This run uses the ASAP7 PDK with modified .lib files. The gates' delay, capacitance and power values were changed, so the results differ from those of the original ASAP7. The other PDK files (.lef, .gds, wire RC) are unchanged.

===== config.mk =====
export PLATFORM = asap7
export DESIGN_NAME = mips_controller
export DESIGN_NICKNAME = d
export VERILOG_FILES = /design/src/rtl/mips_controller.sv
export SDC_FILE = /design/constraint.sdc
export NUM_CORES = 1
export LEC_CHECK = 0
export BC_NLDM_LIB_FILES = /design/modified/asap7sc7p5t_AO_RVT_FF_nldm_211120.lib /design/modified/asap7sc7p5t_INVBUF_RVT_FF_nldm_220122.lib /design/modified/asap7sc7p5t_OA_RVT_FF_nldm_211120.lib /design/modified/asap7sc7p5t_SIMPLE_RVT_FF_nldm_211120.lib /design/modified/asap7sc7p5t_SEQ_RVT_FF_nldm_220123.lib
export BUFFER_PORTS_ARGS = -buffer_cell BUFx2_ASAP7_75t_R
export CORE_MARGIN = 1.2
export CORE_UTILIZATION = 48
export CORNER = BC
export CTS_BUF_LIST = BUFx4_ASAP7_75t_R
export CTS_CLUSTER_DIAMETER = 10
export DETAILED_ROUTE_END_ITERATION = 10
export PLACE_DENSITY = 0.91
export SETUP_SLACK_MARGIN = 20.0
export SYNTH_ARGS = -nofsm -noshare
export SYNTH_HDL_FRONTEND = slang
export SYNTH_SLANG_ARGS = --single-unit
export TNS_END_PERCENT = 30

===== constraint.sdc =====
# times in ps, capacitances in fF
create_clock -name clk -period 210 [get_ports clk]
set_input_delay 10.5 -clock clk [delete_from_list [all_inputs] [get_ports clk]]
set_output_delay 10.5 -clock clk [all_outputs]
set_load 2 [all_outputs]

===== src/rtl/mips_controller.sv =====
// Multicycle control FSM for the 8-bit-address MIPS datapath.
// Sequences byte-wise fetch, decode, execute, memory access and writeback.
//
// Ports:
//   clk, reset (async, active-high)
//   op[5:0], funct[5:0], zero            : from datapath
//   memread, memwrite                    : byte-wide memory strobes
//   alusrca, alusrcb[1:0], alucontrol[2:0]
//   iord, irwrite[3:0], memtoreg, regdst
//   regwrite, pcen, pcsource[1:0]
//
// Optional feature macro: MIPS_CTRL_ADDI_EN adds the addi execute path.

module mips_controller (
  input  logic       clk,
  input  logic       reset,
  input  logic [5:0] op,
  input  logic [5:0] funct,
  input  logic       zero,
  output logic       memread,
  output logic       memwrite,
  output logic       alusrca,
  output logic [1:0] alusrcb,
  output logic [2:0] alucontrol,
  output logic       iord,
  output logic [3:0] irwrite,
  output logic       memtoreg,
  output logic       regdst,
  output logic       regwrite,
  output logic       pcen,
  output logic [1:0] pcsource
);

  localparam logic [5:0] OP_RTYPE = 6'b000000;
  localparam logic [5:0] OP_LB    = 6'b100000;
  localparam logic [5:0] OP_SB    = 6'b101000;
  localparam logic [5:0] OP_BEQ   = 6'b000100;
  localparam logic [5:0] OP_J     = 6'b000010;
  localparam logic [5:0] OP_ADDI  = 6'b001000;

  localparam logic [3:0] S_FETCH1 = 4'd0;
  localparam logic [3:0] S_FETCH2 = 4'd1;
  localparam logic [3:0] S_FETCH3 = 4'd2;
  localparam logic [3:0] S_FETCH4 = 4'd3;
  localparam logic [3:0] S_DECODE = 4'd4;
  localparam logic [3:0] S_MEMADR = 4'd5;
  localparam logic [3:0] S_LBRD   = 4'd6;
  localparam logic [3:0] S_LBWR   = 4'd7;
  localparam logic [3:0] S_SBWR   = 4'd8;
  localparam logic [3:0] S_RTEX   = 4'd9;
  localparam logic [3:0] S_RTWR   = 4'd10;
  localparam logic [3:0] S_BEQEX  = 4'd11;
  localparam logic [3:0] S_JEX    = 4'd12;
  localparam logic [3:0] S_ADDIEX = 4'd13;
  localparam logic [3:0] S_ADDIWR = 4'd14;

  logic [3:0] r_state;
  logic [3:0] w_next;
  logic [2:0] w_rt_alu;

  always_ff @(posedge clk or posedge reset) begin
    if (reset) r_state <= S_FETCH1;
    else       r_state <= w_next;
  end

  always_comb begin
    w_next = S_FETCH1;
    case (r_state)
      S_FETCH1: w_next = S_FETCH2;
      S_FETCH2: w_next = S_FETCH3;
      S_FETCH3: w_next = S_FETCH4;
      S_FETCH4: w_next = S_DECODE;
      S_DECODE: begin
        case (op)
          OP_LB,
          OP_SB:    w_next = S_MEMADR;
          OP_RTYPE: w_next = S_RTEX;
          OP_BEQ:   w_next = S_BEQEX;
          OP_J:     w_next = S_JEX;
`ifdef MIPS_CTRL_ADDI_EN
          OP_ADDI:  w_next = S_ADDIEX;
`endif
          default:  w_next = S_FETCH1;
        endcase
      end
      S_MEMADR: w_next = (op == OP_LB) ? S_LBRD : S_SBWR;
      S_LBRD:   w_next = S_LBWR;
      S_RTEX:   w_next = S_RTWR;
`ifdef MIPS_CTRL_ADDI_EN
      S_ADDIEX: w_next = S_ADDIWR;
`endif
      default:  w_next = S_FETCH1;
    endcase
  end

  always_comb begin
    case (funct)
      6'b100010: w_rt_alu = 3'b110;
      6'b100100: w_rt_alu = 3'b000;
      6'b100101: w_rt_alu = 3'b001;
      6'b101010: w_rt_alu = 3'b111;
      default:   w_rt_alu = 3'b010;
    endcase
  end

  // The state register already sits at FETCH1 during reset, so the
  // outputs are forced low explicitly to keep every strobe quiet.
  always_comb begin
    memread    = 1'b0;
    memwrite   = 1'b0;
    alusrca    = 1'b0;
    alusrcb    = 2'b00;
    alucontrol = 3'b000;
    iord       = 1'b0;
    irwrite    = 4'b0000;
    memtoreg   = 1'b0;
    regdst     = 1'b0;
    regwrite   = 1'b0;
    pcen       = 1'b0;
    pcsource   = 2'b00;
    if (!reset) begin
      case (r_state)
        S_FETCH1, S_FETCH2, S_FETCH3, S_FETCH4: begin
          memread    = 1'b1;
          alusrcb    = 2'b01;
          alucontrol = 3'b010;
          pcen       = 1'b1;
          irwrite    = 4'b0001 << r_state[1:0];
        end
        S_DECODE: begin
          alusrcb    = 2'b11;
          alucontrol = 3'b010;
        end
        S_MEMADR: begin
          alusrca    = 1'b1;
          alusrcb    = 2'b10;
          alucontrol = 3'b010;
        end
        S_LBRD: begin
          memread = 1'b1;
          iord    = 1'b1;
        end
        S_LBWR: begin
          regwrite = 1'b1;
          memtoreg = 1'b1;
        end
        S_SBWR: begin
          memwrite = 1'b1;
          iord     = 1'b1;
        end
        S_RTEX: begin
          alusrca    = 1'b1;
          alucontrol = w_rt_alu;
        end
        S_RTWR: begin
          regdst   = 1'b1;
          regwrite = 1'b1;
        end
        S_BEQEX: begin
          alusrca    = 1'b1;
          alucontrol = 3'b110;
          pcsource   = 2'b01;
          pcen       = zero;
        end
        S_JEX: begin
          pcsource = 2'b10;
          pcen     = 1'b1;
        end
`ifdef MIPS_CTRL_ADDI_EN
        S_ADDIEX: begin
          alusrca    = 1'b1;
          alusrcb    = 2'b10;
          alucontrol = 3'b010;
        end
        S_ADDIWR: begin
          regwrite = 1'b1;
        end
`endif
        default: ;
      endcase
    end
  end

endmodule


===== asap7_excerpts/config.mk =====
# From asap7/config.mk (excerpt)
# A value set with ?= is a default, which the design's own settings replace.
export DONT_USE_CELLS          = *x1p*_ASAP7* *xp*_ASAP7*
export DONT_USE_CELLS          += SDF* ICG*
export IO_PLACER_H             ?= M4
export IO_PLACER_V             ?= M5
export PLACE_DENSITY ?= 0.60
export MIN_ROUTING_LAYER       ?= M2
export MIN_CLK_ROUTING_LAYER   ?= M4
export MAX_ROUTING_LAYER       ?= M7

===== asap7_excerpts/tech.lef =====
# From asap7/lef/asap7_tech_1x_201209.lef (excerpt)
LAYER M1
  TYPE ROUTING ;
  DIRECTION VERTICAL ;
  PITCH 0.036 ;
  WIDTH 0.018 ;
END M1
LAYER M2
  TYPE ROUTING ;
  DIRECTION HORIZONTAL ;
  WIDTH 0.018 ;
  PITCH 0.045 0.036 ;
END M2
LAYER M3
  TYPE ROUTING ;
  DIRECTION VERTICAL ;
  PITCH 0.036 ;
  WIDTH 0.018 ;
END M3
LAYER M4
  TYPE ROUTING ;
  DIRECTION HORIZONTAL ;
  PITCH 0.048 ;
  WIDTH 0.024 ;
END M4
LAYER M5
  TYPE ROUTING ;
  DIRECTION VERTICAL ;
  PITCH 0.048 ;
  WIDTH 0.024 ;
END M5
LAYER M6
  TYPE ROUTING ;
  DIRECTION HORIZONTAL ;
  PITCH 0.064 ;
  WIDTH 0.032 ;
END M6
LAYER M7
  TYPE ROUTING ;
  DIRECTION VERTICAL ;
  PITCH 0.064 ;
  WIDTH 0.032 ;
  TYPE ROUTING ;
  DIRECTION VERTICAL ;
END M7
# From asap7/lef/asap7sc7p5t_28_R_1x_220121a.lef (excerpt)
SITE asap7sc7p5t
  CLASS CORE ;
  SIZE 0.054 BY 0.270 ;
END asap7sc7p5t

===== asap7_excerpts/setRC.tcl =====
# From asap7/setRC.tcl (excerpt)
# Resistance in kohm and capacitance in fF, per um of wire. Final timing uses extracted values instead.
set_layer_rc -layer M2 -resistance 4.62311E-02 -capacitance 1.84542E-01
set_layer_rc -layer M3 -resistance 3.63251E-02 -capacitance 1.53955E-01
set_layer_rc -layer M4 -resistance 2.03083E-02 -capacitance 1.89434E-01
set_layer_rc -layer M5 -resistance 1.93005E-02 -capacitance 1.71593E-01
set_layer_rc -layer M6 -resistance 1.18619E-02 -capacitance 1.76146E-01
set_layer_rc -layer M7 -resistance 1.25311E-02 -capacitance 1.47030E-01
set_wire_rc -signal -resistance 3.23151E-02 -capacitance 1.73323E-01
set_wire_rc -clock -resistance 5.13971E-02 -capacitance 1.44549E-01

===== asap7_excerpts/modified/cells.lib =====
/* modified .lib: these are not the original PDK's values */
/* Excerpt of the modified library that the flow read. Cells: for some kinds of gate, the type with
   the most total area after synthesis of the first run. Some cells of the worst setup path after
   layout of the first run are included. Delay tables are given for some arcs of that path, cut to
   the rows and columns near its slews and loads. Further tables are examples, with their first few
   index points only. All files have the units and conditions of the first. Other cells, attributes
   and tables are omitted. */
/* /design/modified/asap7sc7p5t_AO_RVT_FF_nldm_211120.lib (modified) */
library (asap7sc7p5t_AO_RVT_FF_nldm_211120) {
  delay_model : table_lookup;
  capacitive_load_unit (1,ff);
  leakage_power_unit : "1pW";
  time_unit : "1ps";
  voltage_unit : "1V";
  nom_voltage : 0.77;
  lu_table_template (delay_template_7x7_x1) {
    variable_1 : input_net_transition;
    variable_2 : total_output_net_capacitance;
  }
  power_lut_template (power_template_7x7_x1) {
    variable_1 : input_transition_time;
    variable_2 : total_output_net_capacitance;
  }
  cell (AO21x1_ASAP7_75t_R) {
    area : 0.08748;
    leakage_power () {
      value : 135.325;
    }
    pin (Y) {
      direction : output;
      function : "(A1 * A2) + (B)";
      timing () {
        related_pin : "A1";
        timing_sense : positive_unate;
        timing_type : combinational;
        cell_rise (delay_template_7x7_x1) {
          index_1 ("5, 10");
          index_2 ("0.72, 1.44, 2.88");
          values ( \
            "8.98301, 10.6402, 13.6084", \
            "9.62264, 11.2825, 14.2468" \
          );
        }
      }
      internal_power () {
        related_pin : "B";
        when : "(!A1 * !A2)";
        rise_power (power_template_7x7_x1) {
          index_1 ("5, 10, 20");
          index_2 ("0.72, 1.44");
          values ( \
            "0.135774, 0.142161", \
            "0.129254, 0.13451", \
            "0.125437, 0.130202" \
          );
        }
      }
    }
    pin (A1) {
      direction : input;
      capacitance : 0.533207;
    }
    pin (A2) {
      direction : input;
      capacitance : 0.545389;
    }
    pin (B) {
      direction : input;
      capacitance : 0.545638;
    }
  }
}
/* /design/modified/asap7sc7p5t_INVBUF_RVT_FF_nldm_220122.lib (modified) */
library (asap7sc7p5t_INVBUF_RVT_FF_nldm_211120) {
  lu_table_template (delay_template_7x7_x1) {
    variable_1 : input_net_transition;
    variable_2 : total_output_net_capacitance;
  }
  cell (BUFx2_ASAP7_75t_R) {
    area : 0.0729;
    leakage_power () {
      value : 83.4995;
    }
    pin (Y) {
      direction : output;
      function : "A";
    }
    pin (A) {
      direction : input;
      capacitance : 0.698221;
    }
  }
  cell (BUFx6f_ASAP7_75t_R) {
    area : 0.1458;
    pin (Y) {
      direction : output;
      function : "A";
      timing () {
        related_pin : "A";
        timing_sense : positive_unate;
        timing_type : combinational;
        cell_rise (delay_template_7x7_x1) {
          index_1 ("10, 20, 40");
          index_2 ("5.76, 11.52, 23.04");
          values ( \
            "13.723, 16.4894, 21.6128", \
            "16.1501, 18.9285, 24.0829", \
            "19.4951, 22.3431, 27.4958" \
          );
        }
      }
    }
    pin (A) {
      direction : input;
      capacitance : 1.61312;
    }
  }
  cell (INVx1_ASAP7_75t_R) {
    area : 0.04374;
    leakage_power () {
      value : 28.7023;
    }
    pin (Y) {
      direction : output;
      function : "!A";
      timing () {
        related_pin : "A";
        timing_sense : negative_unate;
        timing_type : combinational;
        cell_rise (delay_template_7x7_x1) {
          index_1 ("5, 10");
          index_2 ("0.72, 1.44");
          values ( \
            "6.84692, 9.45037", \
            "8.79538, 11.6673" \
          );
        }
      }
    }
    pin (A) {
      direction : input;
      capacitance : 0.642693;
    }
  }
}
/* /design/modified/asap7sc7p5t_OA_RVT_FF_nldm_211120.lib (modified) */
library (asap7sc7p5t_OA_RVT_FF_nldm_211120) {
  lu_table_template (delay_template_7x7_x1) {
    variable_1 : input_net_transition;
    variable_2 : total_output_net_capacitance;
  }
  cell (OA211x2_ASAP7_75t_R) {
    area : 0.11664;
    leakage_power () {
      value : 167.002;
    }
    pin (Y) {
      direction : output;
      function : "(A1 * B * C) + (A2 * B * C)";
      timing () {
        related_pin : "A1";
        timing_sense : positive_unate;
        timing_type : combinational;
        cell_rise (delay_template_7x7_x1) {
          index_1 ("5, 10, 20");
          index_2 ("1.44, 2.88");
          values ( \
            "25.3603, 29.139", \
            "27.2201, 30.8734", \
            "30.8009, 34.5429" \
          );
        }
      }
    }
    pin (A1) {
      direction : input;
      capacitance : 0.476226;
    }
    pin (A2) {
      direction : input;
      capacitance : 0.501969;
    }
    pin (B) {
      direction : input;
      capacitance : 0.384575;
    }
    pin (C) {
      direction : input;
      capacitance : 0.39359;
    }
  }
}
/* /design/modified/asap7sc7p5t_SIMPLE_RVT_FF_nldm_211120.lib (modified) */
library (asap7sc7p5t_SIMPLE_RVT_FF_nldm_250407) {
  lu_table_template (delay_template_7x7) {
    variable_1 : input_net_transition;
    variable_2 : total_output_net_capacitance;
  }
  power_lut_template (power_template_7x7) {
    variable_1 : input_transition_time;
    variable_2 : total_output_net_capacitance;
  }
  cell (AND2x2_ASAP7_75t_R) {
    area : 0.08748;
    cell_leakage_power : 95.959;
    leakage_power () {
      value : 95.959;
    }
    pin (Y) {
      direction : output;
      function : "(A * B)";
      internal_power () {
        related_pin : "B";
        rise_power (power_template_7x7) {
          index_1 ("5, 10");
          index_2 ("1.44, 2.88");
          values ( \
            "0.537051, 0.554985", \
            "0.52893, 0.544606" \
          );
        }
      }
    }
    pin (A) {
      direction : input;
      capacitance : 0.492008;
    }
    pin (B) {
      direction : input;
      capacitance : 0.502;
    }
  }
  cell (AND3x2_ASAP7_75t_R) {
    area : 0.10206;
    pin (Y) {
      direction : output;
      function : "(A * B * C)";
      timing () {
        related_pin : "A";
        timing_sense : positive_unate;
        timing_type : combinational;
        cell_rise (delay_template_7x7) {
          index_1 ("10, 20");
          index_2 ("2.88, 5.76");
          values ( \
            "26.8937, 32.3329", \
            "29.9891, 35.4188" \
          );
        }
      }
    }
    pin (A) {
      direction : input;
      capacitance : 0.56909;
    }
    pin (B) {
      direction : input;
      capacitance : 0.532731;
    }
    pin (C) {
      direction : input;
      capacitance : 0.561601;
    }
  }
  cell (AND4x2_ASAP7_75t_R) {
    area : 0.11664;
    pin (Y) {
      direction : output;
      function : "(A * B * C * D)";
      timing () {
        related_pin : "C";
        timing_sense : positive_unate;
        timing_type : combinational;
        cell_rise (delay_template_7x7) {
          index_1 ("20, 40");
          index_2 ("1.44, 2.88");
          values ( \
            "31.5978, 35.2589", \
            "34.4757, 38.2129" \
          );
        }
      }
    }
    pin (A) {
      direction : input;
      capacitance : 0.571458;
    }
    pin (B) {
      direction : input;
      capacitance : 0.533869;
    }
    pin (C) {
      direction : input;
      capacitance : 0.531889;
    }
    pin (D) {
      direction : input;
      capacitance : 0.547315;
    }
  }
  cell (NAND2x1_ASAP7_75t_R) {
    area : 0.08748;
    cell_leakage_power : 97.8506;
    leakage_power () {
      value : 97.8506;
    }
    pin (Y) {
      direction : output;
      function : "(!A) + (!B)";
      timing () {
        related_pin : "A";
        timing_sense : negative_unate;
        timing_type : combinational;
        cell_rise (delay_template_7x7) {
          index_1 ("5, 10, 20");
          index_2 ("0.72, 1.44");
          values ( \
            "9.77122, 12.2941", \
            "11.8364, 14.3743", \
            "15.4908, 18.5105" \
          );
        }
      }
    }
    pin (A) {
      direction : input;
      capacitance : 1.28399;
    }
    pin (B) {
      direction : input;
      capacitance : 1.28585;
    }
  }
  cell (NOR2x1_ASAP7_75t_R) {
    area : 0.08748;
    cell_leakage_power : 72.0205;
    leakage_power () {
      value : 72.0205;
    }
    pin (Y) {
      direction : output;
      function : "(!A * !B)";
      timing () {
        related_pin : "A";
        timing_sense : negative_unate;
        timing_type : combinational;
        cell_rise (delay_template_7x7) {
          index_1 ("5, 10");
          index_2 ("0.72, 1.44");
          values ( \
            "9.06105, 11.5838", \
            "10.6886, 13.2919" \
          );
        }
      }
    }
    pin (A) {
      direction : input;
      capacitance : 1.07855;
    }
    pin (B) {
      direction : input;
      capacitance : 1.09315;
    }
  }
  cell (OR3x1_ASAP7_75t_R) {
    area : 0.08748;
    cell_leakage_power : 61.8857;
    leakage_power () {
      value : 61.8857;
    }
    pin (Y) {
      direction : output;
      function : "(A) + (B) + (C)";
      timing () {
        related_pin : "A";
        timing_sense : positive_unate;
        timing_type : combinational;
        cell_rise (delay_template_7x7) {
          index_1 ("5, 10");
          index_2 ("0.72, 1.44");
          values ( \
            "7.98842, 9.65288", \
            "9.11376, 10.7803" \
          );
        }
      }
    }
    pin (A) {
      direction : input;
      capacitance : 0.627547;
    }
    pin (B) {
      direction : input;
      capacitance : 0.58866;
    }
    pin (C) {
      direction : input;
      capacitance : 0.620417;
    }
  }
  cell (TIEHIx1_ASAP7_75t_R) {
    area : 0.04374;
    cell_leakage_power : 1.27997;
    leakage_power () {
      value : 1.27997;
    }
    pin (H) {
      direction : output;
      function : "1";
    }
  }
}
/* /design/modified/asap7sc7p5t_SEQ_RVT_FF_nldm_220123.lib (modified) */
library (asap7sc7p5t_SEQ_RVT_FF_nldm_220123) {
  lu_table_template (delay_template_7x7) {
    variable_1 : input_net_transition;
    variable_2 : total_output_net_capacitance;
  }
  power_lut_template (passive_power_template_7x1) {
    variable_1 : input_transition_time;
  }
  cell (DFFASRHQNx1_ASAP7_75t_R) {
    area : 0.37908;
    leakage_power () {
      value : 207.831;
    }
    pin (QN) {
      direction : output;
      function : "IQN";
      timing () {
        related_pin : "CLK";
        timing_sense : non_unate;
        timing_type : rising_edge;
        cell_rise (delay_template_7x7) {
          index_1 ("5, 10, 20");
          index_2 ("2.88, 5.76");
          values ( \
            "50.9359, 61.5817", \
            "52.6167, 63.2603", \
            "55.5952, 66.2421" \
          );
        }
      }
    }
    pin (CLK) {
      direction : input;
      capacitance : 0.488057;
      internal_power () {
        when : "(!D * !RESETN * !SETN * !QN)";
        rise_power (passive_power_template_7x1) {
          index_1 ("5, 10, 20");
          values ( \
            "0.44154, 0.435151, 0.428963" \
          );
        }
      }
    }
    pin (D) {
      direction : input;
      capacitance : 0.604726;
    }
    pin (RESETN) {
      direction : input;
      capacitance : 0.778822;
    }
    pin (SETN) {
      direction : input;
      capacitance : 1.12953;
    }
    ff (IQN,IQNN) {
      clear : "!SETN";
      clocked_on : "CLK";
      next_state : "!D";
      preset : "!RESETN";
    }
  }
}

The following results are with the modified .lib, not the original.
# [The excerpt's cells in the synthesized netlist of the first run]
[synth_cells_by_type] lib_cell="DFFASRHQNx1" n=4 area_um2=1.516
[synth_cells_by_type] lib_cell="AND2x2" n=11 area_um2=0.962
[synth_cells_by_type] lib_cell="AO21x1" n=7 area_um2=0.612
[synth_cells_by_type] lib_cell="OA211x2" n=4 area_um2=0.467
[synth_cells_by_type] lib_cell="NOR2x1" n=4 area_um2=0.350
[synth_cells_by_type] lib_cell="INVx1" n=7 area_um2=0.306
[synth_cells_by_type] lib_cell="NAND2x1" n=3 area_um2=0.262
[synth_cells_by_type] lib_cell="OR3x1" n=3 area_um2=0.262
[synth_cells_by_type] lib_cell="BUFx2" n=2 area_um2=0.146
[synth_cells_by_type] lib_cell="AND4x2" n=1 area_um2=0.117
[synth_cells_by_type] lib_cell="AND3x2" n=1 area_um2=0.102
[synth_cells_by_type] lib_cell="TIEHIx1" n=1 area_um2=0.044
[synth_cells_by_type] lib_cell="other types (14)" n=30 area_um2=3.237
[synth_cells_by_type] lib_cell="total" n=78 area_um2=8.384

# [Worst setup path after layout of the first run, arc by arc]
# Extracted parasitics: loads include the wires, and delays are computed at the effective capacitance, not at the whole load.
[layout_launch] path_kind="register -> output" launch_clock_arrival_ps=31.6
[layout_path_arcs] lib_cell="DFFASRHQNx1" pins="CLK->QN" edge_in_out="rise->rise" input_wire_delay_ps=0.0 input_transition_ps=7.3 fanout=2 load_fF=3.63 cell_delay_ps=54.4
[layout_path_arcs] lib_cell="BUFx6f" pins="A->Y" edge_in_out="rise->rise" input_wire_delay_ps=0.1 input_transition_ps=35.6 fanout=9 load_fF=5.79 cell_delay_ps=18.4
[layout_path_arcs] lib_cell="AND3x2" pins="A->Y" edge_in_out="rise->rise" input_wire_delay_ps=1.0 input_transition_ps=10.3 fanout=7 load_fF=4.39 cell_delay_ps=29.7
[layout_path_arcs] lib_cell="AND4x2" pins="C->Y" edge_in_out="rise->rise" input_wire_delay_ps=0.3 input_transition_ps=22.3 fanout=1 load_fF=0.74 cell_delay_ps=30.2
[layout_path_arcs] lib_cell="BUFx2" pins="A->Y" edge_in_out="rise->rise" input_wire_delay_ps=0.1 input_transition_ps=11.2 fanout=1 load_fF=2.20 cell_delay_ps=15.0
[layout_capture] arrival_ps=181.1 t_required_ps=199.5 path_slack_ps=18.4

The following results are with the modified .lib, not the original.
==> summary.txt, run 1 <==
Timing
  • Max-slew headroom: 86.9%
  • Worst Tran Pin Value: 42.0 ps
  • Max frequency: between 5 and 6 GHz
  • Final Hold Vio Count: 0
  • Fin crit period: around 190 ps
  • Final Cycle Share: between 90% and 100%
  • RSZ-0062 raised after global routing: yes
  • Worst Hold Slack: slightly below 2 ps
  • Clock Skew: just under 0.7 ps
  • Final setup viols: 0
  • Slew Viols, Final: 0
  • Setup_tns: 0 ps

Floorplan
  • Chip width: 6.58 um
  • Cell Rows: 14
  • Die Area: around 43 um2
  • # IOs: 34
  • Core area: around 16 um2
  • Die span in y: approximately 6.6 um
  • Initial Util: 54.0%

Worst hold path
  • Worst hold start: op[2]
  • HP Class: input port to flip-flop

Layout
  • FILL cells: a little under 90
  • Ant diodes: 0
  • Most frequent cells in the layout: BUFx2, AND2x2, INVx1, AO21x1
  • Nets: between 100 and 150
  • Max FFs per register: 4
  • Proportion of layout cells with a drive suffix above 1: approximately 57%
  • Leading cell type in the layout, fill and taps excluded: BUFx2
  • Top flop regs: r_state x4
  • Synth-to-Final Area Change: 51.3%
  • Reg with most FFs: r_state

Global routing
  • Vias in the first global route: around 840
  • Largest net degree at the start of global routing: 15
  • Total track usage: about 6.9%
  • Grt ovf: 0
  • Global-route wire length before repair: between 300 and 400 um

Pwr
  • Clock share of power: 14.4%
  • Power Total: approximately 0.00039 W
  • Leak pwr: between 8 and 9 nW
  • Power per cell area: around 31000 nW/um2
  • VDD IR-drop max: between 0.009 and 0.01 V
  • Sw frac: 37.9%
  • P_int: 0.000241 W
  • Logic pwr share: about two thirds
  • Psw: 0.000147 W
  • Flop pwr share: between 10% and 20%

Placement
  • Dpl hpwl: 193 um
  • Placer congestion estimate: around 0.47
  • Input/output buffers: 33

Clock network
  • Maximum clock insertion buffer count: 2
  • Clk Latency, worst-skew pair: around 32 ps
  • Worst-path clk slew: approximately 7.3 ps
  • CTS tree: built
  • Inserted Clock Buffers: 3
  • H-Tree Depth: 1
  • Clk sinks: 4
  • Root buffer cell: BUFx4

Yosys
  • Synthesized-area fraction occupied by adder cells: 0%
  • Register bit total from synthesis: 4
  • Post-synthesis compound-gate area fraction: a little under a third
  • Largest family of logic cells by synthesized area: simple AND/OR/NAND/NOR gates
  • Yosys top cell by area: DFFASRHQNx1
  • Post-synthesis sequential area ratio: 18.1%
  • Primary FF master, synth: DFFASRHQNx1
  • Top cell type's share of synthesized area: 18.1%
  • Netlist area before placement: 8.38 um2
  • Syn Inst Count: 78
  • Async SR Flop Fraction: 100%
  • Yosys warnings: 1
  • Unique masters post-synth: 26
  • Post-synthesis xor/xnor area fraction: 0%
  • Syn Area/Cell: between 0.1 and 0.15 um2
  • Synth area leaders: DFFASRHQNx1, AND2x2, AND4x1
  • Simple-gate share of the synthesized area: a little over two fifths

Routing
  • M2 Routed Length: just over 80 um
  • Drt first pass iters: 2
  • Vias: 959
  • Vias/cell: around 6.4
  • M3 routed WL: roughly 110 um
  • Routed M4 length: roughly 24 um
  • DRC violations left: 0
  • Routed WL: 235 um
  • Starting DRT DRC Count: 19
  • Routed WL per cell: approximately 1.6 um
  • ANT nets after route: 0

Job
  • MaxCap Viol Count: 0

Worst setup path
  • Setup crit start: r_state[2]$_DFF_PP0_
  • CP startpoint kind: flip-flop
  • Critical Path AT: 181 ps
  • Critical Path End Type: primary output
  • WP data required: 200 ps
  • Worst-path maximum fanout: 9
  • WS Path Type: flip-flop to primary output
  • Reg2Reg Launch Point: r_state[0]$_DFF_PP0_

Status
  • Status: finished clean
-- synth_stat cells, drive strengths merged, types with 3 or more instances --
cell and number:
NOR2 4, OR3 3, INV 10, AND2 11
NAND2 3, AND4 7, AND3 7, AO21 9
OA211 4, DFFASRHQN 4
-- layer usage --
metal / GRT usage, % / part of all wire (%) / up-vias
M7: 0 / 0 / -
M6: 0 / 0 / 0
M5: 4.26 / 5.5 / 0
M4: 1.48 / 10 / 19
M3: 14.2 / 49 / 81
M2: 13.6 / 35 / 486
M1: - / - / 373
-- through the flow --
step	utilization (%)	worst slack (ps)	std cells	area, um2
floorplan	-	48.7	81	8.51
global placement	75.8	34.9	142	11.8
detailed placement	75.8	33.4	142	11.8
CTS	81.4	18.8	151	12.6
global route	81.8	14.4	151	12.7
finish	81.8	18.4	151	12.7
-- logic make-up after synthesis --
family | after synthesis
other cells | 1
simple gates | 38
compound gates | 23
flops | 4
buf+inv | 12
-- critical path, cell delays in order (launching register included) --
cell,delay [ps]
DFFASRHQNx1,54
BUFx6f,18
AND3x2,30
AND4x2,30
BUFx2,15
-- final timing paths --
check	to	slack (ps)	cells past startpoint
min reg2reg	r_state[2]$_DFF_PP0_	73	3
min in group asynchronous	r_state[2]$_DFF_PP0_	7	4
min	r_state[0]$_DFF_PP0_	2	3
max reg2reg	r_state[1]$_DFF_PP0_	44	5
max in group asynchronous	r_state[1]$_DFF_PP0_	191	4
max	alucontrol[0]	18	4
-- power by group through the flow --
stage | logic, W | clock network, W | registers [W]
3_5_place_dp | 0.000223 | 0 | 0.0000770
6_report | 0.000263 | 0.0000557 | 0.0000697
5_1_grt | 0.000273 | 0.0000582 | 0.0000706
2_1_floorplan | 0.000161 | 0 | 0.0000786
3_3_place_gp | 0.000221 | 0 | 0.0000764
4_1_cts | 0.000256 | 0.0000556 | 0.0000695
-- layout make-up --
cell class	instances	area (um2)	area share, %
sequential	4	1.52	12.0
tap	28	0.816	6.44
tie	4	0.175	1.38
clock buffer	3	0.306	2.41
timing repair buffer	41	3.13	24.7
multi-input combinational	61	6.20	48.9
inverter	10	0.539	4.25
-- what timing repair did --
action | in CTS | in global routing
hold buffers | 2 | 0
endpoints found under the hold margin | 4 | 0
cloned | 0 | 0
gates resized for setup | 0 | 1
setup buffers | 4 | 0
endpoints found under the setup margin | 7 | 7
(Power assumes the default switching activity.)
==> inputs of run 2 (changes only) <==
--- a/config.mk
+++ b/config.mk
@@ -14,7 +14,7 @@
 export CTS_CLUSTER_DIAMETER = 10
 export DETAILED_ROUTE_END_ITERATION = 10
 export PLACE_DENSITY = 0.91
-export SETUP_SLACK_MARGIN = 20.0
+export SETUP_SLACK_MARGIN = 15.0
 export SYNTH_ARGS = -nofsm -noshare
 export SYNTH_HDL_FRONTEND = slang
 export SYNTH_SLANG_ARGS = --single-unit
The following results are with the modified .lib, not the original.
==> run 2 against run 1 <==
- cell count fell by 0.66%
- clock power hardly changed
- setup slack gained 0.051 ps
- utilization shrank 0.94 points
- non-clock buffer count fell by 1
- first-iteration DRC count decreased by 11%
- die area unchanged
- combinational power is 3% lower
- sequential power is 1% lower
==> summary.txt, run 2 (synthesized netlist as in run 1, its figures left out) <==
Layout
  • Reg with most FFs: r_state
  • Top flop regs: r_state x4
  • Proportion of layout cells with a drive suffix above 1: 55.7% (-1.2 points)
  • Storage cell area: 1.52 um2 (unchanged)
  • Max FFs per register: 4 (unchanged)
  • FILL cells: 90 (+3.4%)
  • Post-route insts no fill: 150 (-0.66%)
  • Ant diodes: 0 (unchanged)
  • Nets: 139 (-0.71%)
  • Multi-input logic area: 6.14 um2 (-0.94%)
  • Final core occ: 80.8% (-0.94 points)
  • Most frequent cells in the layout: BUFx2, AND2x2, INVx1, AO21x1
  • Leading cell type in the layout, fill and taps excluded: BUFx2
  • Synth-to-Final Area Change: 49.6%

Worst setup path
  • WP data required: 200 ps (about the same)
  • Worst-path maximum fanout: 9 (unchanged)
  • WS Path Type: flip-flop to primary output
  • Critical Path AT: 181 ps (about the same)
  • Reg-to-reg slack, setup: 48 ps (+4 ps)
  • Reg2Reg Depth: 5 (unchanged)
  • Critical Path End Type: primary output
  • CP startpoint kind: flip-flop

Pwr
  • Power Total: 0.000379 W (-2.3%)
  • Power per cell area: 30200 nW/um2 (-1.2%)
  • Leak pwr: 8.64 nW (-1.5%)
  • VDD IR-drop max: 0.00926 V (-3.2%)

Global routing
  • Largest net degree at the start of global routing: 15 (unchanged)
  • Total track usage: 6.73% (-0.15 points)
  • Global-route wire length before repair: 363 um (-2.4%)
  • Grt ovf: 0 (unchanged)
  • Vias in the first global route: 804 (-3.9%)

Routing
  • Routed WL: 232 um (-1.3%)
  • DR top layer: M5
  • Routed M4 length: 25 um (+4.2%)
  • M2 Routed Length: 78 um (-4.9%)
  • ANT nets after route: 0 (unchanged)
  • Routed WL per cell: 1.55 um (-0.62%)
  • M3 routed WL: 115 um (+0.88%)
  • Drt first pass iters: 4 (+2)
  • Vias/cell: 6.19 (-2.5%)
  • Starting DRT DRC Count: 17 (-2)
  • DRC violations left: 0 (unchanged)
  • Vias: 929 (-3.1%)

Timing
  • Setup_tns: 0 ps (unchanged)
  • Final Cycle Share: 91.2% (about the same)
  • Final Hold Vio Count: 0 (unchanged)
  • Final setup viols: 0 (unchanged)
  • Max frequency: 5.22 GHz (about the same)
  • Fin crit period: 192 ps (-0.0508 ps)
  • Worst Tran Pin Value: 40.2 ps (-1.85 ps)
  • Max-slew headroom: 87.4% (+0.58 points)
  • Clock Skew: 0.797 ps (+0.104 ps)
  • RSZ-0062 raised after global routing: yes
  • Slew Viols, Final: 0 (unchanged)

Clock network
  • CTS tree: built
  • H-Tree Depth: 1 (unchanged)
  • Clk sinks: 4 (unchanged)
  • Clk Latency, worst-skew pair: 32 ps (about the same)
  • Maximum clock insertion buffer count: 2 (unchanged)
  • Post-CTS sizing: 0 (unchanged)
  • Root buffer cell: BUFx4
  • Inserted Clock Buffers: 3 (unchanged)
  • Worst-path clk slew: 7 ps (about the same)

Floorplan
  • Initial Util: 54.0% (unchanged)
  • Chip width: 6.58 um (unchanged)
  • Core area: 15.5 um2 (unchanged)
  • Die span in y: 6.58 um (unchanged)
  • Cell Rows: 14 (unchanged)
  • # IOs: 34 (unchanged)
  • Die Area: 43.3 um2 (unchanged)

Placement
  • Dpl cells: 142 (unchanged)
  • Placer congestion estimate: 0.474 (unchanged)
  • Dpl hpwl: 193 um (unchanged)
  • Input/output buffers: 33 (unchanged)

Status
  • Status: finished clean

Worst hold path
  • HP Class: input port to flip-flop
  • Hold Path Depth: 3 (unchanged)

Job
  • MaxCap Viol Count: 0 (unchanged)
run 2: timing repair:
item | in CTS | in global routing
hold buffers | 2 | 0
pin swaps | 0 | 0
hold endpoints to repair | 4 | 0
setup endpoints to repair | 5 | 4
setup buffers | 1 | 2
run 2: cell type report:
class | instances | share of cell area [%]
tap | 28 | 6.51
multi-input combinational | 61 | 49.0
timing repair buffer | 40 | 24.3
tie | 4 | 1.40
clock buffer | 3 | 2.44
sequential | 4 | 12.1
inverter | 10 | 4.30
run 2: final timing paths:
kind,startpoint,end
max in group asynchronous,reset,r_state[1]$_DFF_PP0_
max,r_state[2]$_DFF_PP0_,alucontrol[0]
max reg2reg,r_state[0]$_DFF_PP0_,r_state[1]$_DFF_PP0_
min reg2reg,r_state[1]$_DFF_PP0_,r_state[2]$_DFF_PP0_
min,op[2],r_state[0]$_DFF_PP0_
min in group asynchronous,reset,r_state[2]$_DFF_PP0_
run 2: worst max-delay path: stages (launching register included):
cell         delay [ps]
DFFASRHQNx1          54
BUFx6f               18
AND3x2               30
AND4x2               30
BUFx2                15
run 2: metal layers:
metal	up-vias	GRT usage [%]
M7	-	0
M6	0	0
M2	452	13.2
M5	0	4.26
M4	18	1.48
M3	88	13.9
M1	371	-
run 2: where the power goes:
group	switching (W)	internal, W
registers	0.0000116	0.0000573
clock network	0.0000127	0.0000433
logic	0.000118	0.000136
total	0.000143	0.000237
run 2: stage by stage:
| step | setup slack (ps) | cell area, um2 | hold slack [ps] |
|---|---|---|---|
| 5_1_grt | 14.9 | 12.5 | 1.97 |
| 2_1_floorplan | 48.7 | 8.51 | 0.575 |
| 4_1_cts | 5.76 | 12.4 | 1.17 |
| 3_5_place_dp | 33.4 | 11.8 | 24.0 |
| 6_report | 18.5 | 12.5 | 1.50 |
| 3_3_place_gp | 34.9 | 11.8 | 22.8 |
